<file path="config.mk">
export PLATFORM = ihp-sg13g2
export DESIGN_NAME = mem_port_arbiter
export DESIGN_NICKNAME = d
export VERILOG_FILES = /design/src/rtl/mem_port_arbiter.sv
export SDC_FILE = /design/constraint.sdc
export NUM_CORES = 1
export LEC_CHECK = 0
export ABC_CLOCK_PERIOD_IN_PS = 2700
export BUFFER_PORTS_ARGS = -buffer_cell sg13g2_buf_2
export CORE_UTILIZATION = 35
export CTS_CLUSTER_DIAMETER = 150
export DETAILED_ROUTE_END_ITERATION = 8
export GPL_TIMING_DRIVEN = 0
export PLACE_DENSITY = 0.72
export SLEW_MARGIN = 20
export SYNTH_ARGS = -nofsm -noshare
export SYNTH_HDL_FRONTEND = slang
export SYNTH_SLANG_ARGS = --single-unit
</file>
<file path="constraint.sdc">
create_clock -name i_clk -period 2.7 [get_ports i_clk]
set_clock_uncertainty 0.15 [all_clocks]
set_input_delay 0.27 -clock i_clk [delete_from_list [all_inputs] [get_ports i_clk]]
set_output_delay 0.27 -clock i_clk [all_outputs]
set_load 0.01 [all_outputs]
</file>
<file path="src/rtl/mem_port_arbiter.sv">
// Round-robin arbiter and sequencer for the shared main-memory port.
// Requester 0 is the I-cache refill path, requester 1 the D-cache
// refill/write-back path. One transaction is outstanding at a time. A
// watchdog ends a transaction that memory never acknowledges and flags it
// with an error.
module mem_port_arbiter #(
    parameter int ADDR_WIDTH = 32,
    parameter int DATA_WIDTH = 32,
    parameter int TIMEOUT    = 255
) (
    input  logic                  i_clk,
    input  logic                  i_rst,
    input  logic                  i_req0,
    input  logic                  i_req1,
    input  logic [ADDR_WIDTH-1:0] i_addr0,
    input  logic [ADDR_WIDTH-1:0] i_addr1,
    input  logic [DATA_WIDTH-1:0] i_wdata0,
    input  logic [DATA_WIDTH-1:0] i_wdata1,
    input  logic                  i_we0,
    input  logic                  i_we1,
    output logic                  o_done0,
    output logic                  o_done1,
    output logic                  o_err0,
    output logic                  o_err1,
    output logic [DATA_WIDTH-1:0] o_rdata,
    output logic                  o_sel,
    output logic                  o_busy,
    output logic                  o_mem_req,
    output logic [ADDR_WIDTH-1:0] o_mem_addr,
    output logic [DATA_WIDTH-1:0] o_mem_wdata,
    output logic                  o_mem_we,
    input  logic                  i_mem_ack,
    input  logic [DATA_WIDTH-1:0] i_mem_rdata
);

    // The counter must hold TIMEOUT-1. When the watchdog is disabled, it
    // keeps one bit so that the logic stays legal.
    localparam int CNT_W = (TIMEOUT > 0) ? $clog2(TIMEOUT + 1) : 1;

    typedef enum logic [1:0] {
        IDLE = 2'd0,
        BUSY = 2'd1,
        DONE = 2'd2
    } state_t;

    state_t                r_state;
    state_t                w_nextState;
    logic                  r_last;
    logic                  r_sel;
    logic [CNT_W-1:0]      r_cnt;
    logic                  r_memReq;
    logic [ADDR_WIDTH-1:0] r_memAddr;
    logic [DATA_WIDTH-1:0] r_memWdata;
    logic                  r_memWe;
    logic [DATA_WIDTH-1:0] r_rdata;
    logic                  r_done0;
    logic                  r_done1;
    logic                  r_err0;
    logic                  r_err1;

    logic                  w_grant;
    logic                  w_winner;
    logic                  w_ack;
    logic                  w_expire;

    // Next-state logic. An acknowledge has priority over watchdog expiry.
    // The DONE state never grants, so a requester's stale request is not
    // served twice.
    always_comb begin
        w_nextState = r_state;
        w_grant     = 1'b0;
        w_winner    = 1'b0;
        w_ack       = 1'b0;
        w_expire    = 1'b0;
        case (r_state)
            IDLE: begin
                if (i_req0 || i_req1) begin
                    w_grant     = 1'b1;
                    w_winner    = (i_req0 && i_req1) ? ~r_last : i_req1;
                    w_nextState = BUSY;
                end
            end
            BUSY: begin
                if (i_mem_ack) begin
                    w_ack       = 1'b1;
                    w_nextState = DONE;
                end else if ((TIMEOUT != 0) && (r_cnt == CNT_W'(TIMEOUT - 1))) begin
                    w_expire    = 1'b1;
                    w_nextState = DONE;
                end
            end
            DONE: begin
                w_nextState = IDLE;
            end
            default: begin
                w_nextState = IDLE;
            end
        endcase
    end

    // State register.
    always_ff @(posedge i_clk or posedge i_rst) begin
        if (i_rst) begin
            r_state <= IDLE;
        end else begin
            r_state <= w_nextState;
        end
    end

    // Datapath registers. Memory-side outputs are captured on grant and held
    // for the whole transaction. Done and err pulse for the one DONE cycle.
    // Read data persists until the next completion.
    always_ff @(posedge i_clk or posedge i_rst) begin
        if (i_rst) begin
            r_last     <= 1'b1;
            r_sel      <= 1'b0;
            r_cnt      <= '0;
            r_memReq   <= 1'b0;
            r_memAddr  <= '0;
            r_memWdata <= '0;
            r_memWe    <= 1'b0;
            r_rdata    <= '0;
            r_done0    <= 1'b0;
            r_done1    <= 1'b0;
            r_err0     <= 1'b0;
            r_err1     <= 1'b0;
        end else begin
            r_done0 <= 1'b0;
            r_done1 <= 1'b0;
            r_err0  <= 1'b0;
            r_err1  <= 1'b0;
            if (w_grant) begin
                r_sel      <= w_winner;
                r_last     <= w_winner;
                r_memAddr  <= w_winner ? i_addr1  : i_addr0;
                r_memWdata <= w_winner ? i_wdata1 : i_wdata0;
                r_memWe    <= w_winner ? i_we1    : i_we0;
                r_cnt      <= '0;
                r_memReq   <= 1'b1;
            end else if (w_ack) begin
                r_rdata  <= i_mem_rdata;
                r_done0  <= ~r_sel;
                r_done1  <= r_sel;
                r_memReq <= 1'b0;
            end else if (w_expire) begin
                r_rdata  <= '0;
                r_done0  <= ~r_sel;
                r_done1  <= r_sel;
                r_err0   <= ~r_sel;
                r_err1   <= r_sel;
                r_memReq <= 1'b0;
            end else if (r_state == BUSY) begin
                r_cnt <= r_cnt + CNT_W'(1);
            end
        end
    end

    assign o_busy      = (r_state == BUSY);
    assign o_mem_req   = r_memReq;
    assign o_sel       = r_sel;
    assign o_mem_addr  = r_memAddr;
    assign o_mem_wdata = r_memWdata;
    assign o_mem_we    = r_memWe;
    assign o_rdata     = r_rdata;
    assign o_done0     = r_done0;
    assign o_done1     = r_done1;
    assign o_err0      = r_err0;
    assign o_err1      = r_err1;

endmodule

</file>
==> impl_metrics.csv, run 1 <==
group,metric,value,unit
clocking,cts.repair_timing.setup_buffer_count,0,
layout,regArea,0.00558,mm²
hold_path,worst_hold_path_type,"input pin to register",
layout,n_fill_cell,1093,
detailed_routing,routedWlPerCell,29.7,µm
yosys,synthesis.instances,496,
die,die-width,194,µm
worst_setup_path,cp_slowest_stage_delay,0.41,ns
timing,slew_viol_final,0,
global_route,grt_use_total,0.108,
place,gpl.final_weighted_congestion,0.606,
worst_setup_path,worstPathMaxFanout,8,
detailed_routing,drt_first_pass_iters,4,
pwr,power.density,522,mW/mm²
yosys,ys_dominant_reg_cell,"sg13g2_dfrbpq_1",
worst_setup_path,startpoint_type,"register",
yosys,postSynthAreaPerCell,17.9,µm²
layout,layout.cells.most_common,"sg13g2_buf_2",
worst_setup_path,worstSetupPathType,"register to register",
timing,fin_crit,2.12,ns
timing,maxClockFrequency,471,MHz
global_route,grt_pass1_vias,5948,
global_route,gr-total-overflow,0,
pwr,power.internal,0.00622,W
die,fp.dieH,194,µm
die,core-area,0.0245,mm²
pwr,max-vdd-ir-drop,6.27,mV
pwr,pleak,723,nW
clocking,clock_latency,0.36,ns
timing,fin_worst_hold_slack,0.0334,ns
clocking,clock_buffers_created_by_tritoncts,49,
pwr,p_switching,0.00209,W
yosys,synth_cell_type_count,21,
timing,hold_viol,0,
pwr,fin_total_pwr,0.00831,W
detailed_routing,metal3_length,12600,µm
die,initial_core_util,0.361,
status,failed_checks,"fanout limit",
worst_setup_path,end_kind,"register",
layout,finish.utilization,0.648,
yosys,synth.yosys.seq_area_share,0.630,
yosys,yosysTopAreaCellShare,0.630,
timing,max_slew.worst_pin.slew,0.401,ns
detailed_routing,metal4_length,2060,µm
detailed_routing,finalWirelength,31000,µm
place,portBuffers,270,
detailed_routing,vias,5811,
clocking,ctsLongestPathBuffers,3,
yosys,netlist_top_cells_area,"sg13g2_dfrbpq_1 (63%), sg13g2_nand2_1 (16%), sg13g2_a22oi_1 (8.0%)",
global_route,grt_start_max_net_pins,17,
clocking,path_clk_slew,0.02,ns
yosys,ys.warnings.count,1,
yosys,synth.net_count,663,
layout,layout_common_cells,"sg13g2_buf_2 (278), sg13g2_nand2_1 (199), sg13g2_dlygate4sd3_1 (162), sg13g2_dfrbpq_1 (114), sg13g2_buf_1 (76)",
detailed_routing,drt.antenna.violating_nets,0,
layout,antennaDiodeCount,0,
yosys,synth.cell_area,0.00886,mm²
global_route,antenna_found_initial,0,
worst_setup_path,slowest_stage,"sg13g2_dlygate4sd3_1",
die,die-area,0.0377,mm²
timing,worst_slew_margin_rel,0.840,
timing,timing.final.crit_share,0.787,
pwr,power.sequential.fraction,0.428,
clocking,cts-htree-levels,5,
clocking,root_buffer,"sg13g2_buf_8",
detailed_routing,drt-metal2-wl,16300,µm
global_route,wire_length_of_the_first_global_routing_pass,45100,µm
clocking,tritoncts_clock_tree,"done",
yosys,synth_seq_cells,114,
worst_setup_path,worst-endpoint-required,2.79,ns
yosys,synth_top_area_cell,"sg13g2_dfrbpq_1",
worst_setup_path,critPathBufInv,6,
die,n_tap_cell,0,
worst_setup_path,critical_path.top_delay_family,"buffers and inverters",
detailed_routing,via_per_inst,5.58,
detailed_routing,drt_iter0_markers,360,
place,place_hpwl,20100,µm
layout,layout-area-overhead-vs-synth,79.5,%
die,num_io_pins,271,
layout,nNetsFinal,1197,
timing,setup_viol,0,
detailed_routing,remaining_drc_errors,0,
layout,multiInputGateArea,0.00295,mm²
clocking,clock_sinks,114,
status,run_status,"finished, violations left",
pwr,sw_frac_of_total,0.251,
worst_setup_path,critical_path.cell_chain,"nor2_1 -> and3_1 -> buf_1 -> buf_2 -> buf_1 -> buf_2 -> buf_1 -> a22oi_1 -> dlygate4sd3_1 -> nand2_1",
timing,rsz_0062_raised_after_global_routing,"no",
pwr,comb_power_share,0.275,
worst_setup_path,worst-endpoint-arrival,2.22,ns
worst_setup_path,critical-path-top-cell-by-count,"sg13g2_buf_1",
die,floorplan.rows,41,
run,max_cap_violations,0,
layout,post_route_cells_drive_above_1_share,0.319,
pwr,power.share.clock,0.297,
timing,max_fanout_violation_count,1,
-- cell families (layout without fill, tap and decap cells) --
kind of cell / Yosys count / count (layout) / synth area share
AO/OA/AOI/OAI: 105 / 105 / 0.121
buffers and inverters: 37 / 583 / 0.0373
AND/OR/NAND/NOR: 235 / 235 / 0.203
XOR/XNOR: 5 / 5 / 0.00819
flip-flops: 114 / 114 / 0.630
-- repair_timing --
action                                 4_1_cts  5_1_grt
gates resized for setup                      0        0
hold buffers                               162        0
endpoints found under the hold margin       97        0
-- power groups by stage --
| stage | Clock (W) | Sequential (W) | Combinational [W] |
|---|---|---|---|
| 6_report | 0.00247 | 0.00356 | 0.00228 |
| 5_1_grt | 0.00259 | 0.00361 | 0.00248 |
| 4_1_cts | 0.00248 | 0.00354 | 0.00222 |
| 3_5_place_dp | 0 | 0.00355 | 0.00184 |
| 3_3_place_gp | 0 | 0.00356 | 0.00173 |
| 2_1_floorplan | 0 | 0.00368 | 0.000711 |
-- metal layers --
layer   track usage  up-vias  part of all wire
Metal1            -     2858                 -
Metal2        0.281     2720              0.53
Metal3        0.155      233              0.41
Metal4       0.0113        0             0.066
Metal5            0        -                 0
-- metrics by stage --
stage	TNS, ns	setup slack (ns)	std cells	area, µm²
final	0	0.575	1042	15900
after global routing	0	0.394	1042	15900
after detailed placement	0	0.905	817	11700
after floorplan	0	0.117	496	8860
after global placement	-80.52	-0.745	766	11300
after CTS	0	0.543	1042	15900
-- area by class of cell --
cell class	instances	share of cell area
repair buffers	483	0.344
clock buffers	49	0.0945
clock inverters	14	0.00479
multi-input cells	345	0.185
flip-flops and latches	114	0.351
inverters	1	0.000342
plain buffers	36	0.0204
-- worst reg2reg max path, delay by kind of cell (launching register included) --
family,cells,stage delay (ns)
and+or+nand+nor,3,0.33
buffers and inverters,6,1.20
DFF,1,0.18
AOI/OAI and AO/OA,1,0.12
-- cell usage after synthesis, types with 3 or more instances --
cell and n:
sg13g2_a22oi_1 65, sg13g2_and2_1 10, sg13g2_buf_1 25, sg13g2_buf_2 8, sg13g2_buf_8 3, sg13g2_dfrbpq_1 114, sg13g2_nand2_1 199, sg13g2_nand3_1 7
sg13g2_nand4_1 3, sg13g2_nor2_1 3, sg13g2_nor2b_1 4, sg13g2_o21ai_1 39, sg13g2_xnor2_1 5
-- worst paths after layout --
check	startpoint	end	slack [ns]	cells past startpoint
min in group asynchronous	i_rst	o_mem_addr[27]$_DFFE_PP0P_	0.28	4
worst min register to register	o_mem_wdata[27]$_DFFE_PP0P_	o_mem_wdata[27]$_DFFE_PP0P_	0.13	2
worst max-delay path	r_state[1]$_DFFE_PP0P_	o_mem_wdata[0]$_DFFE_PP0P_	0.58	10
max in group asynchronous	i_rst	o_rdata[30]$_DFFE_PP0P_	1.60	6
worst max register to register	r_state[1]$_DFFE_PP0P_	o_mem_wdata[0]$_DFFE_PP0P_	0.58	10
worst min-delay path	i_mem_ack	r_cnt[0]$_DFFE_PP0P_	0.03	4
-- flip-flops by register name, summed over array words and instances (netlist names) --
signal,count
o_mem_addr,32
o_mem_wdata,32
o_rdata,32
r_cnt,8
r_state,2
o_done0,1
o_done1,1
o_err0,1
o_err1,1
o_mem_req,1
o_mem_we,1
o_sel,1
r_last,1
Note: power is estimated with default switching activity, not from simulation.
==> run 2: changes to the inputs <==
Settings changed: ABC_CLOCK_PERIOD_IN_PS 2700 to 1930.
Clock period 2.7 ns to 1.93 ns, I/O delays scaled along.
==> run 2 against run 1 <==
The flow still finishes with violations (fanout limit). Power rose by 38%. Routed wire length grew 3.9%. Clock power up 40%. Non-clock buffer count is 2 higher. Sequential cell count stayed put. Die area unchanged. Register-to-register slack worse by 0.44 ns. First-iteration DRC count rose by 25%. Sequential share of layout area decreased by 0.064 points. Critical path type unchanged. Largest power group unchanged.
==> impl_metrics.csv, run 2 (synthesis results as in run 1) <==
group,metric,value,unit
timing,setup_tns,0,ns
clocking,clock_latency,0.37,ns
pwr,p_switching,0.00293,W
worst_setup_path,worstPathMaxFanout,8,
status,run_status,"finished, violations left",
layout,finish.utilization,0.649,
layout,nNetsFinal,1199,
status,failed_checks,"fanout limit",
run,max_cap_violations,0,
place,portBuffers,270,
clocking,ctsLongestPathBuffers,3,
place,dpl_cell_area,0.0117,mm²
layout,layout.cells.most_common,"sg13g2_buf_2",
global_route,gr-total-overflow,0,
die,fp.dieH,194,µm
clocking,clock_buffers_created_by_tritoncts,49,
place,place_hpwl,19900,µm
detailed_routing,metal4_length,2440,µm
worst_setup_path,cp_slowest_stage_delay,0.41,ns
pwr,fin_total_pwr,0.0115,W
timing,slew_viol_final,0,
pwr,sw_frac_of_total,0.256,
timing,max_fanout_violation_count,1,
die,die-area,0.0377,mm²
die,initial_core_util,0.361,
place,place_ws,0.109,ns
layout,layout_common_cells,"sg13g2_buf_2 (280), sg13g2_nand2_1 (199), sg13g2_dlygate4sd3_1 (163), sg13g2_dfrbpq_1 (114), sg13g2_buf_1 (75)",
clocking,cts.repair_timing.setup_buffer_count,0,
layout,antennaDiodeCount,0,
timing,timing.final.crit_share,0.929,
worst_setup_path,worst-endpoint-required,2.03,ns
clocking,path_clk_slew,0.02,ns
detailed_routing,routedWlPerCell,30.8,µm
clocking,cts-htree-levels,5,
global_route,grt_start_max_net_pins,17,
detailed_routing,finalWirelength,32200,µm
timing,maxClockFrequency,558,MHz
detailed_routing,drt.antenna.violating_nets,0,
worst_setup_path,critical_path.cell_chain,"nor2_1 -> and3_1 -> buf_1 -> buf_1 -> buf_1 -> a22oi_1 -> dlygate4sd3_1 -> nand2_1",
place,gpl.final_weighted_congestion,0.598,
die,n_tap_cell,0,
global_route,antenna_found_initial,0,
detailed_routing,vias,5997,
die,num_io_pins,271,
timing,worst_slew_margin_rel,0.843,
worst_setup_path,slowest_stage,"sg13g2_dlygate4sd3_1",
global_route,wire_length_of_the_first_global_routing_pass,47300,µm
timing,setup_ws,0.137,ns
layout,layout-area-overhead-vs-synth,79.8,%
pwr,comb_power_share,0.263,
hold_path,worst_hold_path_type,"input pin to register",
clocking,clock_sinks,114,
timing,max_slew.worst_pin.slew,0.393,ns
timing,setup_viol,0,
layout,postLayoutCellArea,0.0159,mm²
worst_setup_path,worstSetupPathType,"register to register",
die,floorplan.rows,41,
detailed_routing,remaining_drc_errors,0,
pwr,power.internal,0.00853,W
timing,hold_viol,0,
pwr,max-vdd-ir-drop,21.2,mV
global_route,grt_use_total,0.114,
die,core-area,0.0245,mm²
pwr,power.sequential.fraction,0.435,
worst_setup_path,startpoint_type,"register",
layout,post_route_cells_drive_above_1_share,0.321,
worst_setup_path,worst-endpoint-arrival,1.89,ns
timing,rsz_0062_raised_after_global_routing,"no",
clocking,tritoncts_clock_tree,"done",
die,die-width,194,µm
detailed_routing,via_per_inst,5.74,
pwr,power.density,720,mW/mm²
worst_setup_path,critical-path-top-cell-by-count,"sg13g2_buf_1",
worst_setup_path,end_kind,"register",
timing,fin_crit,1.79,ns
detailed_routing,drt_first_pass_iters,5,
clocking,root_buffer,"sg13g2_buf_8",
pwr,pleak,721,nW
detailed_routing,metal3_length,13100,µm
detailed_routing,drt_iter0_markers,451,
pwr,power.share.clock,0.302,
global_route,grt_pass1_vias,6070,
detailed_routing,drt-metal2-wl,16600,µm
run 2: cell count changes in the layout (fill, tap and decap cells not counted):
cell	previous run	this run
sg13g2_buf_1	76	75
sg13g2_buf_2	278	280
sg13g2_dlygate4sd3_1	162	163
sg13g2_inv_1	15	14
sg13g2_inv_2	0	1
run 2: path summary, 6_finish.rpt:
path / startpoint / end / slack (ns) / depth (start not counted)
worst max-delay path: r_state[1]$_DFFE_PP0P_ / o_mem_addr[19]$_DFFE_PP0P_ / 0.14 / 8
worst min-delay path: i_req1 / o_mem_addr[10]$_DFFE_PP0P_ / 0.11 / 6
worst min register to register: o_mem_wdata[11]$_DFFE_PP0P_ / o_mem_wdata[11]$_DFFE_PP0P_ / 0.13 / 2
min in group asynchronous: i_rst / o_mem_addr[28]$_DFFE_PP0P_ / 0.22 / 4
max in group asynchronous: i_rst / o_rdata[30]$_DFFE_PP0P_ / 0.76 / 7
worst max register to register: r_state[1]$_DFFE_PP0P_ / o_mem_addr[19]$_DFFE_PP0P_ / 0.14 / 8
run 2: timing repair:
| item | in CTS | in global routing |
|---|---|---|
| hold endpoints to repair | 100 | 0 |
| setup endpoints to repair | 0 | 8 |
| gates resized for setup | 0 | 2 |
| hold buffers | 163 | 0 |
run 2: area by class of cell:
class | count | area, µm²
clock inverter | 14 | 76.2
fill | 1101 | 8610
buffer | 36 | 325
sequential | 114 | 5580
timing repair buffer | 485 | 5490
clock buffer | 49 | 1500
multi-input combinational | 345 | 2950
inverter | 1 | 7.26
run 2: per-stage QoR:
step	cells	hold WS, ns
global route	1044	0.130
global placement	766	0.119
detailed placement	818	0.122
CTS	1044	0.0840
floorplan	496	0.118
finish	1044	0.109
run 2: power by group through the flow:
stage	Clock, W	Combinational, W	Sequential (W)
global placement	0	0.00241	0.00495
detailed placement	0	0.00257	0.00497
global route	0.00363	0.00329	0.00506
CTS	0.00349	0.00292	0.00496
finish	0.00346	0.00302	0.00499
floorplan	0	0.000994	0.00513
run 2: per-layer routing:
metal	part of all wire	GRT usage
Metal5	0.0012	0.000379
Metal4	0.076	0.0145
Metal3	0.41	0.164
Metal2	0.52	0.290
run 2: worst max-delay path, delay by kind of cell, from the launching register on:
family / cells / cell delay, ns
AOI/OAI and AO/OA: 1 / 0.13
and+or+nand+nor: 3 / 0.33
buffers and inverters: 4 / 0.87
DFF: 1 / 0.18
==> run 3: changes to the inputs <==
Settings changed: ABC_AREA set to 1, CORE_UTILIZATION 35 to 36, PLACE_DENSITY 0.72 to 0.73.
==> run 3 against run 2 <==
The flow still finishes with violations (fanout limit). Worst hold slack lost 0.037 ns. First-iteration DRC count grew 8.4%. Largest cell class unchanged. Largest power group unchanged. Critical path depth grew 2. Critical path type unchanged. Cell count grew 5.1%. Power grew 6.3%. Sequential cell count is the same. Combinational power grew 20%. Routed wire length grew 8.0%. Design area grew 1.3%.
==> impl_metrics.csv, run 3 <==
group,metric,value,unit
timing,setup_tns,0,ns
detailed_routing,routedWlPerCell,31.7,µm
die,die-area,0.0374,mm²
yosys,synth.net_count,716,
yosys,synth_seq_cells,114,
clocking,root_buffer,"sg13g2_buf_8",
timing,maxClockFrequency,556,MHz
yosys,synth.yosys.seq_area_share,0.619,
place,place_ws,0.222,ns
detailed_routing,vias,6165,
worst_setup_path,startpoint_type,"register",
global_route,grt_start_max_net_pins,17,
pwr,power.internal,0.00896,W
detailed_routing,remaining_drc_errors,0,
clocking,tritoncts_clock_tree,"done",
status,run_status,"finished, violations left",
global_route,antenna_found_initial,0,
place,placed_cells,866,
layout,antennaDiodeCount,0,
detailed_routing,finalWirelength,34800,µm
die,n_tap_cell,0,
place,gpl.final_weighted_congestion,0.627,
yosys,ys_dominant_reg_cell,"sg13g2_dfrbpq_1",
global_route,grt_use_total,0.122,
die,core-area,0.0245,mm²
hold_path,min-delay-start,"i_req1",
global_route,grt_pass1_vias,6325,
layout,nNetsFinal,1252,
worst_setup_path,critical_path.top_delay_family,"buffers and inverters",
layout,post_route_cells_drive_above_1_share,0.317,
die,num_io_pins,271,
worst_setup_path,slowest_stage,"sg13g2_dlygate4sd3_1",
yosys,synth_top_area_cell,"sg13g2_dfrbpq_1",
worst_setup_path,end_kind,"register",
global_route,gr-total-overflow,0,
worst_setup_path,critical_path.cell_chain,"nor2_2 -> o21ai_1 -> buf_2 -> nor2_2 -> inv_2 -> buf_2 -> buf_2 -> buf_2 -> o21ai_1 -> dlygate4sd3_1",
timing,hold_viol,0,
timing,max_slew.worst_pin.slew,0.284,ns
pwr,comb_power_share,0.298,
clocking,cts-htree-levels,5,
layout,final_cell_count_no_fill,1097,
layout,layout-area-overhead-vs-synth,78.9,%
worst_setup_path,worst-endpoint-arrival,1.89,ns
yosys,synthesis.instances,549,
detailed_routing,via_per_inst,5.62,
pwr,sw_frac_of_total,0.265,
clocking,ctsLongestPathBuffers,3,
place,dpl_cell_area,0.0118,mm²
yosys,postSynthAreaPerCell,16.4,µm²
worst_setup_path,worst-endpoint-required,2.02,ns
run,max_cap_violations,0,
timing,setup_ws,0.132,ns
die,die-width,193,µm
detailed_routing,drt.antenna.violating_nets,0,
place,place_hpwl,20900,µm
detailed_routing,drt_first_pass_iters,4,
yosys,yosysTopAreaCellShare,0.619,
yosys,netlist_top_cells_count,"sg13g2_nand2_1 (167), sg13g2_dfrbpq_1 (114), sg13g2_inv_1 (73)",
worst_setup_path,worstPathMaxFanout,8,
die,fp.dieH,193,µm
pwr,max-vdd-ir-drop,21.9,mV
worst_setup_path,worstSetupStartpoint,"r_state[1]$_DFFE_PP0P_",
worst_setup_path,critical-path-top-cell-by-count,"sg13g2_buf_2",
hold_path,worst_hold_path_type,"input pin to register",
die,initial_core_util,0.369,
worst_setup_path,worst_r2r_startpoint,"r_state[1]$_DFFE_PP0P_",
global_route,wire_length_of_the_first_global_routing_pass,49800,µm
clocking,clock_latency,0.37,ns
worst_setup_path,worstSetupPathType,"register to register",
clocking,clock_sinks,114,
timing,timing.final.crit_share,0.932,
worst_setup_path,critPathBufInv,6,
yosys,yosys.cell_count.top_type,"sg13g2_nand2_1",
pwr,fin_total_pwr,0.0122,W
timing,max_fanout_violation_count,1,
timing,slew_viol_final,0,
layout,layout_common_cells,"sg13g2_buf_2 (285), sg13g2_nand2_1 (167), sg13g2_dlygate4sd3_1 (166), sg13g2_dfrbpq_1 (114), sg13g2_inv_1 (86)",
timing,setup_viol,0,
status,failed_checks,"fanout limit",
timing,rsz_0062_raised_after_global_routing,"yes",
die,floorplan.rows,41,
yosys,ys.warnings.count,1,
pwr,p_switching,0.00322,W
pwr,power.density,755,mW/mm²
layout,n_fill_cell,1076,
clocking,clock_buffers_created_by_tritoncts,49,
timing,fin_crit,1.80,ns
pwr,power.share.clock,0.285,
yosys,synth.cell_area,0.00902,mm²
worst_setup_path,cp_slowest_stage_delay,0.41,ns
yosys,synth_cell_type_count,20,
detailed_routing,drt_iter0_markers,489,
place,portBuffers,270,
pwr,pleak,705,nW
timing,worst_slew_margin_rel,0.887,
layout,postLayoutCellArea,0.0161,mm²
pwr,power.sequential.fraction,0.417,
yosys,netlist_top_cells_area,"sg13g2_dfrbpq_1 (62%), sg13g2_nand2_1 (13%), sg13g2_o21ai_1 (6.6%)",
layout,layout.cells.most_common,"sg13g2_buf_2",
clocking,path_clk_slew,0.03,ns
run 3: cell count changes in the layout (fill, tap and decap cells not counted), moves of 18 or more:
cell / change
sg13g2_a22oi_1: -39
sg13g2_buf_1: -18
sg13g2_inv_1: +72
sg13g2_nand2_1: -32
sg13g2_nand3_1: +39
sg13g2_o21ai_1: +27
run 3: per-layer routing:
layer / global-route usage / routed length [µm]
Metal5: 0.000665 / 99
Metal4: 0.0151 / 2100
Metal2: 0.297 / 17200
Metal3: 0.188 / 15300
run 3: cell families after synthesis:
| group | count (synthesis) | synth area share |
|---|---|---|
| AND/OR/NAND/NOR | 233 | 0.200 |
| AO/OA/AOI/OAI | 98 | 0.104 |
| buffers and inverters | 104 | 0.0768 |
| flip-flops | 114 | 0.619 |
run 3: area by class of cell:
cell class | instances | area (µm²) | area share
Multi-Input combinational cell | 331 | 2750 | 0.170
Sequential cell | 114 | 5580 | 0.346
Clock buffer | 49 | 1500 | 0.0932
Timing Repair Buffer | 485 | 5530 | 0.343
Buffer | 28 | 276 | 0.0171
Clock inverter | 14 | 76.2 | 0.00472
Inverter | 76 | 421 | 0.0261
run 3: timing repair:
action / in CTS / in global routing
setup endpoints to repair: 0 / 18
setup buffers: 0 / 2
endpoints found under the hold margin: 98 / 4
gates resized for setup: 0 / 9
hold buffers: 165 / 1
run 3: power groups by stage:
| stage | Combinational (W) | Sequential, W | Clock [W] |
|---|---|---|---|
| 6_report | 0.00363 | 0.00508 | 0.00347 |
| 3_3_place_gp | 0.00265 | 0.00504 | 0 |
| 5_1_grt | 0.00392 | 0.00515 | 0.00363 |
| 3_5_place_dp | 0.00283 | 0.00503 | 0 |
| 2_1_floorplan | 0.00114 | 0.00522 | 0 |
| 4_1_cts | 0.00343 | 0.00504 | 0.00347 |
run 3: final timing paths:
check	end	slack, ns	cells past startpoint
setup / recovery	o_mem_addr[7]$_DFFE_PP0P_	0.13	10
hold reg to reg	o_done0$_DFF_PP0_	0.12	1
min in group asynchronous	o_rdata[7]$_DFFE_PP0P_	0.12	3
max in group asynchronous	o_rdata[13]$_DFFE_PP0P_	0.60	6
setup reg to reg	o_mem_addr[7]$_DFFE_PP0P_	0.13	10
hold / removal	o_sel$_DFFE_PP0P_	0.07	5
run 3: worst reg2reg max path: stages (launching register included):
cell                  delay [ns]
sg13g2_dfrbpq_1             0.19
sg13g2_nor2_2               0.08
sg13g2_o21ai_1              0.06
sg13g2_buf_2                0.11
sg13g2_nor2_2               0.11
sg13g2_inv_2                0.05
sg13g2_buf_2                0.13
sg13g2_buf_2                0.11
sg13g2_buf_2                0.14
sg13g2_o21ai_1              0.12
sg13g2_dlygate4sd3_1        0.41
run 3: per-stage QoR:
stage,hold slack [ns],utilization
2_1_floorplan,0.120,-
3_3_place_gp,0.117,0.469
3_5_place_dp,0.117,0.483
4_1_cts,0.00632,0.657
5_1_grt,0.0506,0.660
6_report,0.0717,0.660
